==> src/rtl/pe_fp8_mx.sv <==
// rtl/pe_fp8_mx.sv - FP8 (E4M3/E5M2) multiply-accumulate systolic processing element
//
// Purpose:
//   Multiplies two FP8 operands (format chosen per pair by fmt_in) into a
//   signed fixed-point product with FRAC_BITS fractional bits. The product is
//   registered (stage 1) and then added into a saturating ACC_W-bit
//   accumulator (stage 2). Operands are forwarded east/south, and a psum
//   register either captures the accumulator or shifts from the neighbour.
//
// Ports:
//   clk        rising-edge clock
//   rst_n      asynchronous active-low reset
//   clear      synchronous accumulator/flag clear
//   valid_in   a_in/b_in/fmt_in carry a valid operand pair
//   fmt_in     0 = E4M3, 1 = E5M2
//   a_in/b_in  FP8 operands
//   a_out/b_out/valid_out/fmt_out  inputs delayed by one cycle
//   acc_out    accumulator value
//   sat_flag   sticky saturation flag
//   nan_flag   sticky NaN/Inf operand flag
//   cap        load psum_out from the accumulator
//   shift      load psum_out from psum_in (cap wins)
//   psum_in    psum chain input
//   psum_out   psum chain register

module pe_fp8_mx #(
   parameter int ACC_W     = 24,
   parameter int FRAC_BITS = 8
) (
   input  logic             clk,
   input  logic             rst_n,
   input  logic             clear,
   input  logic             valid_in,
   input  logic             fmt_in,
   input  logic [7:0]       a_in,
   input  logic [7:0]       b_in,
   output logic [7:0]       a_out,
   output logic [7:0]       b_out,
   output logic             valid_out,
   output logic             fmt_out,
   output logic [ACC_W-1:0] acc_out,
   output logic             sat_flag,
   output logic             nan_flag,
   input  logic             cap,
   input  logic             shift,
   input  logic [ACC_W-1:0] psum_in,
   output logic [ACC_W-1:0] psum_out
);

   // Holds the shifted 8-bit product for any left shift below ACC_W.
   localparam int WIDE = ACC_W + 8;

   localparam logic [ACC_W-1:0] ACC_MAX = {1'b0, {(ACC_W-1){1'b1}}};
   localparam logic [ACC_W-1:0] ACC_MIN = {1'b1, {(ACC_W-1){1'b0}}};

   typedef struct packed {
      logic              sign;
      logic              special;  // NaN or Inf
      logic signed [6:0] exp;      // unbiased exponent
      logic [3:0]        mant;     // hidden bit + 3 fraction bits
   } fp8_dec_t;

   function automatic fp8_dec_t decode(input logic fmt, input logic [7:0] x);
      fp8_dec_t d;
      d.sign = x[7];
      if (!fmt) begin
         d.special = (x[6:0] == 7'h7F);
         if (x[6:3] == 4'd0) begin
            d.exp  = -7'sd6;
            d.mant = {1'b0, x[2:0]};
         end else begin
            d.exp  = $signed({3'b000, x[6:3]}) - 7'sd7;
            d.mant = {1'b1, x[2:0]};
         end
      end else begin
         d.special = (x[6:2] == 5'h1F);
         // E5M2 has 2 mantissa bits; pad to the common 3-bit fraction.
         if (x[6:2] == 5'd0) begin
            d.exp  = -7'sd14;
            d.mant = {1'b0, x[1:0], 1'b0};
         end else begin
            d.exp  = $signed({2'b00, x[6:2]}) - 7'sd15;
            d.mant = {1'b1, x[1:0], 1'b0};
         end
      end
      return d;
   endfunction

   fp8_dec_t          da, db;
   logic [7:0]        prod;
   logic signed [7:0] exp_p;
   logic signed [9:0] shift_l;
   logic [9:0]        shift_u;
   logic [9:0]        rsh;
   logic [WIDE-1:0]   wide;
   logic              ovf;
   logic [ACC_W-2:0]  mag;
   logic              special;
   logic [ACC_W-1:0]  p_next;
   logic              s1_sat;
   logic              s1_nan;

   logic              v1;
   logic [ACC_W-1:0]  p1;
   logic [ACC_W-1:0]  acc;
   logic [ACC_W:0]    sum;
   logic              s2_ovf;
   logic [ACC_W-1:0]  acc_next;

   // Stage 1: decode, multiply and align the product to the accumulator grid.
   always_comb begin
      da      = decode(fmt_in, a_in);
      db      = decode(fmt_in, b_in);
      prod    = 8'(da.mant) * 8'(db.mant);
      exp_p   = $signed({da.exp[6], da.exp}) + $signed({db.exp[6], db.exp});
      // Product carries 6 fraction bits; move it onto FRAC_BITS.
      shift_l = $signed(10'(FRAC_BITS - 6)) + $signed({{2{exp_p[7]}}, exp_p});
      shift_u = shift_l;
      rsh     = 10'(-shift_l);
      wide    = '0;
      ovf     = 1'b0;
      if (!shift_l[9]) begin
         if (shift_u >= 10'(ACC_W)) begin
            ovf = (prod != 8'd0);
         end else begin
            wide = {{(WIDE-8){1'b0}}, prod} << shift_u;
            ovf  = |wide[WIDE-1:ACC_W-1];
         end
      end else if (rsh < 10'd8) begin
         // Right shift of a magnitude truncates toward zero.
         wide = {{(WIDE-8){1'b0}}, prod} >> rsh;
      end
      mag     = ovf ? {(ACC_W-1){1'b1}} : wide[ACC_W-2:0];
      special = da.special | db.special;
      if (special) begin
         p_next = '0;
      end else if (da.sign ^ db.sign) begin
         p_next = -{1'b0, mag};
      end else begin
         p_next = {1'b0, mag};
      end
      s1_sat = valid_in & ovf & ~special;
      s1_nan = valid_in & special;
   end

   // Stage 2: saturating accumulate with one guard bit.
   always_comb begin
      sum      = {acc[ACC_W-1], acc} + {p1[ACC_W-1], p1};
      s2_ovf   = sum[ACC_W] ^ sum[ACC_W-1];
      acc_next = sum[ACC_W-1:0];
      if (s2_ovf) begin
         acc_next = sum[ACC_W] ? ACC_MIN : ACC_MAX;
      end
   end

   always_ff @(posedge clk or negedge rst_n) begin
      if (!rst_n) begin
         a_out     <= '0;
         b_out     <= '0;
         valid_out <= 1'b0;
         fmt_out   <= 1'b0;
         v1        <= 1'b0;
         p1        <= '0;
         acc       <= '0;
         sat_flag  <= 1'b0;
         nan_flag  <= 1'b0;
         psum_out  <= '0;
      end else begin
         a_out     <= a_in;
         b_out     <= b_in;
         valid_out <= valid_in;
         fmt_out   <= fmt_in;
         v1        <= valid_in;
         if (valid_in) begin
            p1 <= p_next;
         end
         if (clear) begin
            // Drops the product in stage 1; a pair entering now still flags.
            acc      <= '0;
            sat_flag <= s1_sat;
            nan_flag <= s1_nan;
         end else begin
            if (v1) begin
               acc <= acc_next;
            end
            sat_flag <= sat_flag | s1_sat | (v1 & s2_ovf);
            nan_flag <= nan_flag | s1_nan;
         end
         if (cap) begin
            psum_out <= acc;
         end else if (shift) begin
            psum_out <= psum_in;
         end
      end
   end

   assign acc_out = acc;

endmodule

==> config.mk <==
export PLATFORM = asap7
export DESIGN_NAME = pe_fp8_mx
export DESIGN_NICKNAME = d
export VERILOG_FILES = /design/src/rtl/pe_fp8_mx.sv
export SDC_FILE = /design/constraint.sdc
export NUM_CORES = 1
export LEC_CHECK = 0
export BUFFER_PORTS_ARGS = -buffer_cell BUFx3_ASAP7_75t_R
export CAP_MARGIN = 30
export CORE_ASPECT_RATIO = 1.1
export CORE_MARGIN = 2
export CORE_UTILIZATION = 55
export CORNER = BC
export DETAILED_ROUTE_END_ITERATION = 10
export GPL_ROUTABILITY_DRIVEN = 0
export PLACE_DENSITY = 0.84
export SLEW_MARGIN = 5
export SYNTH_ARGS = -nofsm -noshare
export SYNTH_HDL_FRONTEND = slang
export SYNTH_SLANG_ARGS = --single-unit
==> constraint.sdc <==
# times in ps, capacitances in fF
create_clock -name clk -period 810 [get_ports clk]
set_clock_uncertainty 10 [all_clocks]
set_input_delay 162 -clock clk [delete_from_list [all_inputs] [get_ports clk]]
set_output_delay 162 -clock clk [all_outputs]
set_load 1 [all_outputs]
# [Yosys cells after proc, flatten, opt, wreduce, memory -nomap -nowiden]
# Cells that the tools add are included.
[totals] regBits=92 inputBits=47 output_inout_bits=68 elab_cells=68
[classes] add_sub_neg=9 multipliers=1 order_cmp=2 eq_ne=4 shifts=2 n_mux=22 bitwise=11 reduce_logical=8
[op_table] operator="2-to-1 mux 24 bit" n=8
[op_table] operator="2-to-1 mux 23 bit" n=4
[op_table] operator="2-to-1 mux 11 bit" n=4
[op_table] operator="<< shifter 8 x 10 -> 32 bit" n=1
[op_table] operator="adder 24 x 24 -> 25 bit" n=1
[op_table] operator="2-to-1 mux 12 bit" n=2
[op_table] operator="negator 23 -> 24 bit" n=1
[op_table] operator="right shift 8 x 10 -> 23 bit" n=1
[op_table] operator="== test 7 bit (second input constant)" n=2
[op_table] operator="subtractor 5 x 4 -> 6 bit (second input constant)" n=2
[op_table] operator="== test 5 bit (second input constant)" n=2
[op_table] operator=">= comparator 10 x 5 -> 1 bit (second input constant)" n=1
[op_table] operator="zero test 5 bit" n=2
[op_table] operator="< comparator 10 x 4 -> 1 bit (second input constant)" n=1
[op_table] operator="negator 9 -> 10 bit" n=1
[op_table] operator="subtractor 4 x 3 -> 5 bit (second input constant)" n=2
[op_table] operator="adder 3 x 8 -> 9 bit (first input constant)" n=1
[op_table] operator="OR reduction 9 bit" n=1
[op_table] operator="adder 7 x 7 -> 8 bit" n=1
[op_table] operator="zero test 4 bit" n=2
[op_table] operator="multiplier 4 x 4 -> 8 bit" n=1
[op_table] operator="nonzero test 8 bit" n=1
[op_table] operator="AND 1 bit" n=4
[op_table] operator="2-to-1 mux 1 bit" n=4
[op_table] operator="4 further kinds" n=9

# [Longest topological paths before layout]
# Gate-level depths: netlist of the first run.
[depth] word_depth=14 depth_mapped=26

# [Least setup slack after synthesis of the first run]
# OpenSTA, ideal clock, no wires.
[synth_timing] path_type="in2reg" start="in fmt_in" end="reg p1[20]" arrival_time_ps=771.3 setup_slack_ps=14.0 path_stages=24 path_cell_list="BUFx3 INVx1 BUFx2 BUFx2 AND3x1 FAx1 INVx1 FAx1 INVx1 FAx1 FAx1 OA21x2 AND2x2 AO32x1 AND2x2 AO221x1 OR4x1 OR3x2 BUFx6f AOI211x1 AND3x2 AND2x4 AND5x1 OR3x1"
[synth_between] elab_chain_cells=11
[synth_lines] item="start, declared" line="34" source="input logic fmt_in,"
[synth_lines] item="2-to-1 mux 12 bit" line="66" source="if (!fmt) begin"
[synth_lines] item="adder 7 x 7 -> 8 bit" line="115" source="exp_p = $signed({da.exp[6], da.exp}) + $signed({db.exp[6], db.exp});"
[synth_lines] item="adder 3 x 8 -> 9 bit" line="117" source="shift_l = $signed(10'(FRAC_BITS - 6)) + $signed({{2{exp_p[7]}}, exp_p});"
[synth_lines] item="negator 9 -> 10 bit or << shifter 8 x 10 -> 32 bit (tied branches)" line="119, 126"
[synth_lines] item="< comparator 10 x 4 -> 1 bit (tied with other cells)" line="129" source="end else if (rsh < 10'd8) begin"
[synth_lines] item="2-to-1 mux 23 bit or 2-to-1 mux 1 bit (tied branches)" line="129, 123"
[synth_lines] item="2-to-1 mux 23 bit or 2-to-1 mux 1 bit (tied branches)" line="122" source="if (!shift_l[9]) begin"
[synth_lines] item="2-to-1 mux 23 bit" line="133" source="mag = ovf ? {(ACC_W-1){1'b1}} : wide[ACC_W-2:0];"
[synth_lines] item="negator 23 -> 24 bit" line="138" source="p_next = -{1'b0, mag};"
[synth_lines] item="2-to-1 mux 24 bit" line="137" source="end else if (da.sign ^ db.sign) begin"
[synth_lines] item="2-to-1 mux 24 bit *" line="135" source="if (special) begin"
[synth_lines] item="end signal, assigned" line="175" source="p1 <= p_next;"
[synth_lines] item="end, declared" line="104" source="logic [ACC_W-1:0] p1;"
# Mark *: on every way between the ends. The rest lies on a longest branch, timed or not.
# A chain may end at the register's enable or synchronous reset.

# [Worst setup path after layout of the first run]
[layout_timing] start="in fmt_in" end="reg p1[16]"
# The elaborated chain is that of the path after synthesis.

==> impl_metrics.json, run 1 <==
{
  "status": "finished clean",
  "clkPwrFrac_pct": 8.3,
  "row_count": 61,
  "grt_max_degree": 59,
  "power.density_nw_per_um2": 8730,
  "finalHoldViolations": 0,
  "critical_path_arrival_ps": 773,
  "max_clock_freq_mhz": 1340,
  "drt_iter0_drc": 477,
  "rsz0062_at_grt": "false",
  "die_y_um": 20.6,
  "m4_length_um": 245,
  "vias": 11000,
  "ir_drop_v": 0.00253,
  "ff2ff_setup_slack_ps": 89,
  "yosysSeqAreaShare_pct": 25.2,
  "ys.flop_type": "DFFASRHQNx1",
  "setup_tns_ps": 0,
  "hold_ws_ps": 28.2,
  "pin_count": 115,
  "layout.nets": 1310,
  "routed_wl_mm": 2.95,
  "wire_per_inst_um": 2.14,
  "cp-end-kind": "register",
  "reg2reg_depth": 24,
  "cts_tree": "built",
  "power_frac_seq_pct": 23.7,
  "crit_path_start_kind": "primary input",
  "start_util_pct": 55.8,
  "clock_latency_ps": 51,
  "netSwitchingFraction_pct": 44.2,
  "seqCellArea_um2": 34.9,
  "hpwl_mm": 2.36,
  "required_ps": 835,
  "layout-drive-gt1-share_pct": 36.9,
  "dieArea_um2": 395,
  "cts_buffers": 9,
  "hold_class": "register to register",
  "synthArstFlopShare_pct": 100,
  "syn_area_um2": 139,
  "cts_setup_buffers": 0,
  "ant_nets": 0,
  "via_per_inst": 8.00,
  "internal-power_uw": 745,
  "hp-start": "acc_out[23]$_DFFE_PN0P_",
  "p_sw_uw": 590,
  "placed_cell_area_um2": 151,
  "first_pass_iters": 4,
  "grt_pass1_vias": 9752,
  "clockRootBuffer": "BUFx4",
  "slew_headroom_pct": 48.2,
  "multiInputGateArea_um2": 92.2,
  "io_buffers": 114,
  "synth_area_per_cell_um2": 0.126,
  "worst_slew_pin_slew_ps": 166,
  "cts.clk_slew.worst_paths_ps": 20,
  "wl_m3_mm": 1.60,
  "ctsLongestPathBuffers": 2,
  "yosysWarnings": 1,
  "wl_m2_mm": 1.01,
  "area_delta_synth_final_pct": 10.4,
  "die_w_um": 19.1,
  "period_minus_slack_ps": 748,
  "holdPathStages": 1,
  "syn_inst": 1103,
  "top_layer": "M7",
  "crit-reg2reg-capture": "acc_out[10]$_DFFE_PN0P_",
  "drc_errors": 0,
  "ctsHoldBuffers": 0,
  "synthDistinctLibCells": 49,
  "worst-setup-path-type": "primary input to register",
  "critPathMaxFanout": 17,
  "post-route-period-util_pct": 92.4,
  "final_area_um2": 153,
  "h-tree-depth": 3,
  "grt_first_pass_wirelength_mm": 4.71,
  "synth_seq_cells": 92,
  "setup-violations-final": 0,
  "grt.overflow.total": 0,
  "fin_cells": 1378,
  "power.leakage_uw": 0.0884,
  "maxSlewViolCount": 0,
  "fillers": 1278,
  "antenna_cells": 0,
  "worstHoldEndpoint": "psum_out[23]$_DFFE_PN0P_",
  "r2r_start": "acc_out[0]$_DFFE_PN0P_",
  "ctsResizeCount": 0,
  "dpl.cell_count": 1363,
  "max-cap-violations": 0,
  "grt_use_total_pct": 8.70,
  "cts.sinks": 92,
  "combPwrFrac_pct": 68.1,
  "core-area_um2": 248
}
## cells by family (layout without fill, tap and decap cells)
logic type | count (synthesis) | in the layout | share of synthesized area [%]
flip-flops | 92 | 92 | 25.2
other | 1 | 92 | 0.0316
adder cells (fa/ha/maj) | 34 | 34 | 3.80
XOR/XNOR | 57 | 57 | 6.60
buffers and inverters | 195 | 257 | 8.26
AO/OA/AOI/OAI | 362 | 362 | 31.8
AND/OR/NAND/NOR | 362 | 362 | 24.3
## cells in the final DEF (no fill, tap or decap), drive strengths merged, types with 32 or more instances in the layout
| cell | n |
|---|---|
| AND2 | 75 |
| AND3 | 50 |
| AO21 | 66 |
| AOI21 | 44 |
| BUF | 142 |
| DFFASRHQN | 92 |
| INV | 115 |
| NAND2 | 68 |
| NOR2 | 32 |
| OA21 | 47 |
| OA211 | 60 |
| OR3 | 39 |
| TIEHI | 92 |
| XNOR2 | 40 |
## worst max path at each step
stage / endpoint / cells after the start / from / slack (ps)
2_1_floorplan: p1[20]$_DFFE_PN0P_ / 24 / fmt_in / 14
3_3_place_gp: p1[16]$_DFFE_PN0P_ / 23 / fmt_in / 25
3_5_place_dp: p1[16]$_DFFE_PN0P_ / 23 / fmt_in / 17
4_1_cts: p1[16]$_DFFE_PN0P_ / 23 / fmt_in / 67
5_1_grt: p1[16]$_DFFE_PN0P_ / 23 / fmt_in / 49
6_report: p1[16]$_DFFE_PN0P_ / 23 / fmt_in / 62
## power by group through the flow
stage                     clock network (uW)  registers [uW]  logic (uW)
after floorplan                            0             271         841
after global placement                     0             318         894
after detailed placement                   0             320         903
after CTS                                112             315         905
after global routing                     116             321         943
final                                    110             316         909
## Yosys cell counts, types with 21 or more instances
master	instances	share of area, %
AND2x2	74	4.7
AND3x1	49	3.1
AND4x1	24	1.8
AO21x1	66	4.2
AO221x1	29	3.1
AO32x1	23	1.9
AOI21x1	44	3.7
BUFx2	71	3.7
DFFASRHQNx1	92	25
INVx1	113	3.6
MAJx2	23	2.2
NAND2x1	67	4.2
NOR2x1	32	2.0
OA211x2	60	5.1
OA21x2	47	3.5
OAI21x1	31	2.6
OR2x2	26	1.6
OR3x1	38	2.4
OR4x1	21	1.5
XNOR2x2	40	4.6
## routing by layer
metal / global-route usage, % / vias up
M1: - / 4163
M2: 18.6 / 6104
M3: 19.6 / 657
M4: 1.46 / 92
M5: 2.23 / 2
M6: 0.0614 / 2
M7: 0.0424 / -
## cell type report
class,count,area share [%]
clock buffers,13,1.10
tie cells,92,2.63
well taps,122,2.33
multi-input cells,815,60.3
repair buffers,129,7.53
flip-flops and latches,92,22.8
inverters,113,3.23
clock inverters,2,0.124
## registers in the layout, indices dropped and copies added, names as in the netlist
| register | count |
|---|---|
| a_out | 8 |
| v1 | 1 |
| nan_flag | 1 |
| p1 | 24 |
| sat_flag | 1 |
| acc_out | 24 |
| b_out | 8 |
| psum_out | 24 |
| fmt_out | 1 |
## through the flow
stage	util [%]	total power, uW	worst slack [ps]
after global routing	61.6	1380	48.6
after global placement	60.8	1210	24.9
final	61.6	1340	61.8
after CTS	61.6	1330	67.3
after detailed placement	60.9	1220	16.8
after floorplan	-	1110	14.0
## worst max-delay path, stage by stage
cell	delay, ps
BUFx3	13
INVx1	27
AO21x1	25
AND2x2	21
FAx1	36
INVx1	12
FAx1	54
INVx1	15
FAx1	23
FAx1	46
BUFx3	20
OA21x2	17
AND2x2	14
AO32x1	28
AND2x2	18
AO221x1	24
OR4x1	28
OR3x2	43
AND2x2	40
OR4x1	42
OA31x2	21
XNOR2x2	20
AO22x1	16
Power figures use the tool's default switching activity.
==> run 2, diff against run 1 <==
--- a/config.mk
+++ b/config.mk
@@ -14,6 +14,7 @@
 export DETAILED_ROUTE_END_ITERATION = 10
 export GPL_ROUTABILITY_DRIVEN = 0
 export PLACE_DENSITY = 0.84
+export RECOVER_POWER = 50
 export SLEW_MARGIN = 5
 export SYNTH_ARGS = -nofsm -noshare
 export SYNTH_HDL_FRONTEND = slang
==> run 2 against run 1 <==
  * Via count decreased by 0.12%
  * Worst hold slack hardly changed
  * Core utilization down 0.31 points
  * Global-route usage stayed put
  * Register-to-register slack about the same
  * Final cell count unchanged
  * Clock-buffer cell count stayed put
  * Fmax increased by 0.21%
  * Routed wire length up 0.14%
  * Design area is 0.50% lower
  * Sequential share of layout area increased by 0.11 points
  * Clock power is essentially flat
==> impl_metrics.json, run 2 (synthesized netlist as in run 1, its figures left out) <==
{
  "post-route-period-util_pct": 92.2,
  "cts_setup_buffers": 0,
  "die_y_um": 20.6,
  "finalHoldViolations": 0,
  "ctsLongestPathBuffers": 2,
  "layout_common_cells": "INVx1 (113), BUFx3 (93), DFFASRHQNx1 (92), TIEHIx1 (92), AND2x2 (74)",
  "critical_path_arrival_ps": 771,
  "clock_latency_ps": 51,
  "status": "finished clean",
  "power_frac_seq_pct": 23.7,
  "cts_buffers": 9,
  "internal-power_uw": 744,
  "via_per_inst": 7.99,
  "p_sw_uw": 590,
  "max_clock_freq_mhz": 1340,
  "rsz0062_at_grt": "false",
  "grt_first_pass_wirelength_mm": 4.71,
  "critPathSlowestCell": "FAx1",
  "clockRootBuffer": "BUFx4",
  "power.leakage_uw": 0.0874,
  "netSwitchingFraction_pct": 44.2,
  "vias": 11000,
  "cts.sinks": 92,
  "cp_cell_sequence": "BUFx2, AND2x2, AO21x1, AND2x2, FAx1, INVx1, FAx1, INVx1, FAx1, FAx1, BUFx3, OA21x2, AND2x2, AO32x1, AND2x2, AO221x1, OR4x1, OR3x2, AND2x2, OR4x1, OA31x2, XNOR2x2, AO22x1",
  "grt_max_degree": 59,
  "maxSlewViolCount": 0,
  "cts_tree": "built",
  "drc_errors": 0,
  "seqCellArea_um2": 34.9,
  "layout_commonest_cell": "INVx1",
  "crit_path_start_kind": "primary input",
  "period_minus_slack_ps": 747,
  "multiInputGateArea_um2": 92.2,
  "slew_headroom_pct": 35.6,
  "wire_per_inst_um": 2.14,
  "ctsHoldBuffers": 0,
  "final_area_um2": 152,
  "layout-drive-gt1-share_pct": 36.9,
  "slowest_delay_ps": 54,
  "routed_wl_mm": 2.95,
  "ant_nets": 0,
  "crit_buf_inv": 4,
  "antenna_cells": 0,
  "hold_ws_ps": 28.2,
  "max-cap-violations": 0,
  "core-area_um2": 248,
  "pin_count": 115,
  "die_w_um": 19.1,
  "cp_common_cell": "AND2x2",
  "ir_drop_v": 0.00249,
  "layout.nets": 1310,
  "hpwl_mm": 2.36,
  "start_util_pct": 55.8,
  "cp-end-kind": "register",
  "io_buffers": 114,
  "setup_tns_ps": 0,
  "grt.overflow.total": 0,
  "worst-setup-path-type": "primary input to register",
  "row_count": 61,
  "area_delta_synth_final_pct": 9.86,
  "grt_use_total_pct": 8.70,
  "first_pass_iters": 4,
  "worst_slew_pin_slew_ps": 206,
  "fin_util_pct": 61.3,
  "critPathMaxFanout": 17,
  "required_ps": 835,
  "combPwrFrac_pct": 68.0,
  "hold_class": "register to register",
  "ctsResizeCount": 0,
  "dieArea_um2": 395,
  "power.density_nw_per_um2": 8770,
  "critPathTopFamily": "simple AND/OR/NAND/NOR gates",
  "placed_cell_area_um2": 151,
  "fillers": 1305,
  "drt_iter0_drc": 466,
  "clkPwrFrac_pct": 8.3,
  "grt_pass1_vias": 9752,
  "h-tree-depth": 3,
  "cts.clk_slew.worst_paths_ps": 20,
  "setup-violations-final": 0
}
-- run 2: cell count changes in the layout (fill, tap and decap cells not counted) --
cell and delta:
BUFx2 +36, BUFx3 -35, BUFx16f -1
-- run 2: stage by stage --
stage	power, uW	std cells	setup WS, ps
final	1330	1378	63.4
after global routing	1380	1378	47.8
after CTS	1330	1378	67.3
after detailed placement	1220	1363	16.8
after global placement	1210	1362	24.9
after floorplan	1110	1194	14.0
-- run 2: final cells by class --
class,instances,share of cell area [%]
Clock buffer,13,1.10
Tap cell,122,2.34
Clock inverter,2,0.125
Inverter,113,3.25
Multi-Input combinational cell,815,60.6
Sequential cell,92,22.9
Timing Repair Buffer,129,7.07
Tie cell,92,2.64
-- run 2: power groups by stage --
stage	registers [uW]	clock network (uW)	logic, uW
finish	316	111	908
global route	321	116	941
CTS	315	112	905
detailed placement	320	0	903
global placement	318	0	894
floorplan	271	0	841
-- run 2: path summary, 6_finish.rpt --
kind,startpoint,endpoint,slack (ps),cells after the start
worst min-delay path,acc_out[23]$_DFFE_PN0P_,psum_out[23]$_DFFE_PN0P_,28,1
worst max-delay path,b_in[1],p1[16]$_DFFE_PN0P_,63,23
max in group asynchronous,rst_n,a_out[7]$_DFF_PN0_,546,2
worst min register to register,acc_out[23]$_DFFE_PN0P_,psum_out[23]$_DFFE_PN0P_,28,1
min in group asynchronous,rst_n,acc_out[22]$_DFFE_PN0P_,117,1
worst max register to register,acc_out[0]$_DFFE_PN0P_,acc_out[5]$_DFFE_PN0P_,88,24
-- run 2: per-layer routing --
layer  vias to the layer above  wire length [um]  GRT usage (%)
M2                        6087              1010           18.6
M6                           2                 1         0.0614
M4                          90               244           1.46
M3                         663              1600           19.6
M1                        4163                 -              -
M5                           2                88           2.23
M7                           -                 1         0.0424
==> run 3, diff against run 2 <==
--- a/config.mk
+++ b/config.mk
@@ -13,7 +13,7 @@
 export CORNER = BC
 export DETAILED_ROUTE_END_ITERATION = 10
 export GPL_ROUTABILITY_DRIVEN = 0
-export PLACE_DENSITY = 0.84
+export PLACE_DENSITY_LB_ADDON = 0.2
 export RECOVER_POWER = 50
 export SLEW_MARGIN = 5
 export SYNTH_ARGS = -nofsm -noshare
==> run 3 against run 2 <==
  * Combinational power down 0.8%
  * Total power fell by 1.6%
  * Routed wire length down 0.78%
  * Via count shrank 1.8%
  * Final cell count decreased by 0.15%
  * Flip-flop and latch count unchanged
  * Worst hold slack improved by 3.1 ps
  * First-iteration DRC count fell by 25%
  * Global-route usage fell by 0.060 points
  * Register-to-register slack got worse by 53 ps
  * Clock-buffer cell count is 2 lower
==> impl_metrics.json, run 3 (synthesized netlist as in run 1, its figures left out) <==
{
  "status": "finished clean",
  "pin_count": 115,
  "vias": 10800,
  "start_util_pct": 55.8,
  "drc_errors": 0,
  "crit-reg2reg-capture": "acc_out[9]$_DFFE_PN0P_",
  "antenna_cells": 0,
  "area_delta_synth_final_pct": 9.55,
  "worstHoldEndpoint": "psum_out[23]$_DFFE_PN0P_",
  "cts.clk_slew.worst_paths_ps": 20,
  "ant_nets": 0,
  "cts.sinks": 92,
  "hpwl_mm": 2.39,
  "maxSlewViolCount": 0,
  "cts_tree": "built",
  "fillers": 1392,
  "drt_iter0_drc": 349,
  "dpl.cell_count": 1362,
  "grt_first_pass_wirelength_mm": 4.66,
  "setup_tns_ps": 0,
  "layout-drive-gt1-share_pct": 36.8,
  "worst-setup-path-type": "register to register",
  "cts_setup_buffers": 0,
  "grt_max_degree": 48,
  "power.leakage_uw": 0.0870,
  "dieArea_um2": 395,
  "post-route-period-util_pct": 95.6,
  "clock_latency_ps": 51,
  "row_count": 61,
  "wire_per_inst_um": 2.13,
  "critPathMaxFanout": 10,
  "ctsLongestPathBuffers": 2,
  "cp-end-kind": "register",
  "core-area_um2": 248,
  "final_area_um2": 152,
  "required_ps": 846,
  "setup-violations-final": 0,
  "via_per_inst": 7.85,
  "cts_buffers": 9,
  "slew_headroom_pct": 46.5,
  "die_y_um": 20.6,
  "ff2ff_setup_slack_ps": 35,
  "placed_cell_area_um2": 151,
  "ctsResizeCount": 0,
  "grt_pass1_vias": 9402,
  "fin_cells": 1376,
  "clockRootBuffer": "BUFx4",
  "routed_wl_mm": 2.93,
  "power.total_uw": 1310,
  "r2r_start": "acc_out[0]$_DFFE_PN0P_",
  "max-cap-violations": 0,
  "holdPathStages": 1,
  "io_buffers": 114,
  "period_minus_slack_ps": 775,
  "ir_drop_v": 0.00277,
  "layout_common_cells": "INVx1 (113), BUFx3 (93), DFFASRHQNx1 (92), TIEHIx1 (92), AND2x2 (74)",
  "hold_class": "register to register",
  "h-tree-depth": 3,
  "layout.nets": 1309,
  "crit_path_start_kind": "register",
  "finalHoldViolations": 0,
  "rsz0062_at_grt": "false",
  "critical_path_arrival_ps": 810,
  "power.density_nw_per_um2": 8650,
  "hp-start": "acc_out[23]$_DFFE_PN0P_",
  "grt.overflow.total": 0,
  "ctsHoldBuffers": 0,
  "reg2reg_depth": 23,
  "first_pass_iters": 4,
  "worst_slew_pin_slew_ps": 171,
  "max_clock_freq_mhz": 1290,
  "die_w_um": 19.1,
  "fin_util_pct": 61.2,
  "layout_commonest_cell": "INVx1",
  "grt_use_total_pct": 8.64
}
## run 3: cell count changes in the layout (fill, tap and decap cells not counted), sizes merged
cell and change:
BUF -3, INV +1
## run 3: final cells by class
class | count | area [um2] | share of cell area [%]
inverter | 113 | 4.94 | 3.26
clock inverter | 3 | 0.277 | 0.183
tie | 92 | 4.02 | 2.65
clock buffer | 11 | 1.22 | 0.807
sequential | 92 | 34.9 | 23.0
multi-input combinational | 815 | 92.2 | 60.7
tap | 122 | 3.56 | 2.34
timing repair buffer | 128 | 10.7 | 7.04
## run 3: how the worst max path moves through the flow
| stage | slack [ps] | cells past startpoint | to | start |
|---|---|---|---|---|
| floorplan | 14 | 24 | p1[20]$_DFFE_PN0P_ | fmt_in |
| global placement | 18 | 23 | p1[21]$_DFFE_PN0P_ | fmt_in |
| detailed placement | 9 | 23 | p1[21]$_DFFE_PN0P_ | fmt_in |
| CTS | 39 | 23 | acc_out[9]$_DFFE_PN0P_ | acc_out[0]$_DFFE_PN0P_ |
| global route | 17 | 23 | acc_out[7]$_DFFE_PN0P_ | acc_out[0]$_DFFE_PN0P_ |
| finish | 35 | 23 | acc_out[9]$_DFFE_PN0P_ | acc_out[0]$_DFFE_PN0P_ |
## run 3: stage by stage
stage                     setup WS [ps]  hold WS [ps]
after CTS                          39.3          30.4
final                              35.4          31.2
after global routing               16.9          31.0
after detailed placement           9.05          30.3
after floorplan                    14.0          28.0
after global placement             18.5          28.8
## run 3: per-layer routing
| layer | GRT usage (%) | up-vias | wire length, um |
|---|---|---|---|
| M1 | - | 4160 | - |
| M2 | 18.7 | 5943 | 1030 |
| M3 | 19.3 | 616 | 1580 |
| M4 | 1.25 | 85 | 221 |
| M5 | 2.16 | 2 | 87 |
| M6 | 0 | 2 | 0 |
| M7 | 0.184 | - | 4 |
## run 3: report_power, final
group | internal, uW | total (uW) | switching (uW)
registers | 225 | 316 | 90.7
clock network | 39.1 | 96.6 | 57.5
logic | 464 | 901 | 437
## run 3: worst max-delay path, cell delays in order (launching register included)
cell,delay [ps]
DFFASRHQNx1,54
OR2x2,24
FAx1,21
FAx1,26
AO21x1,23
AO221x1,26
OA211x2,28
OR3x1,24
OA211x2,28
OA22x2,21
AO221x1,22
OA21x2,18
AO32x1,27
MAJx2,23
MAJx2,22
MAJx2,25
MAJx2,24
MAJx2,21
MAJx2,22
FAx1,120
OAI21x1,83
BUFx3,38
OAI21x1,8
AO221x1,25
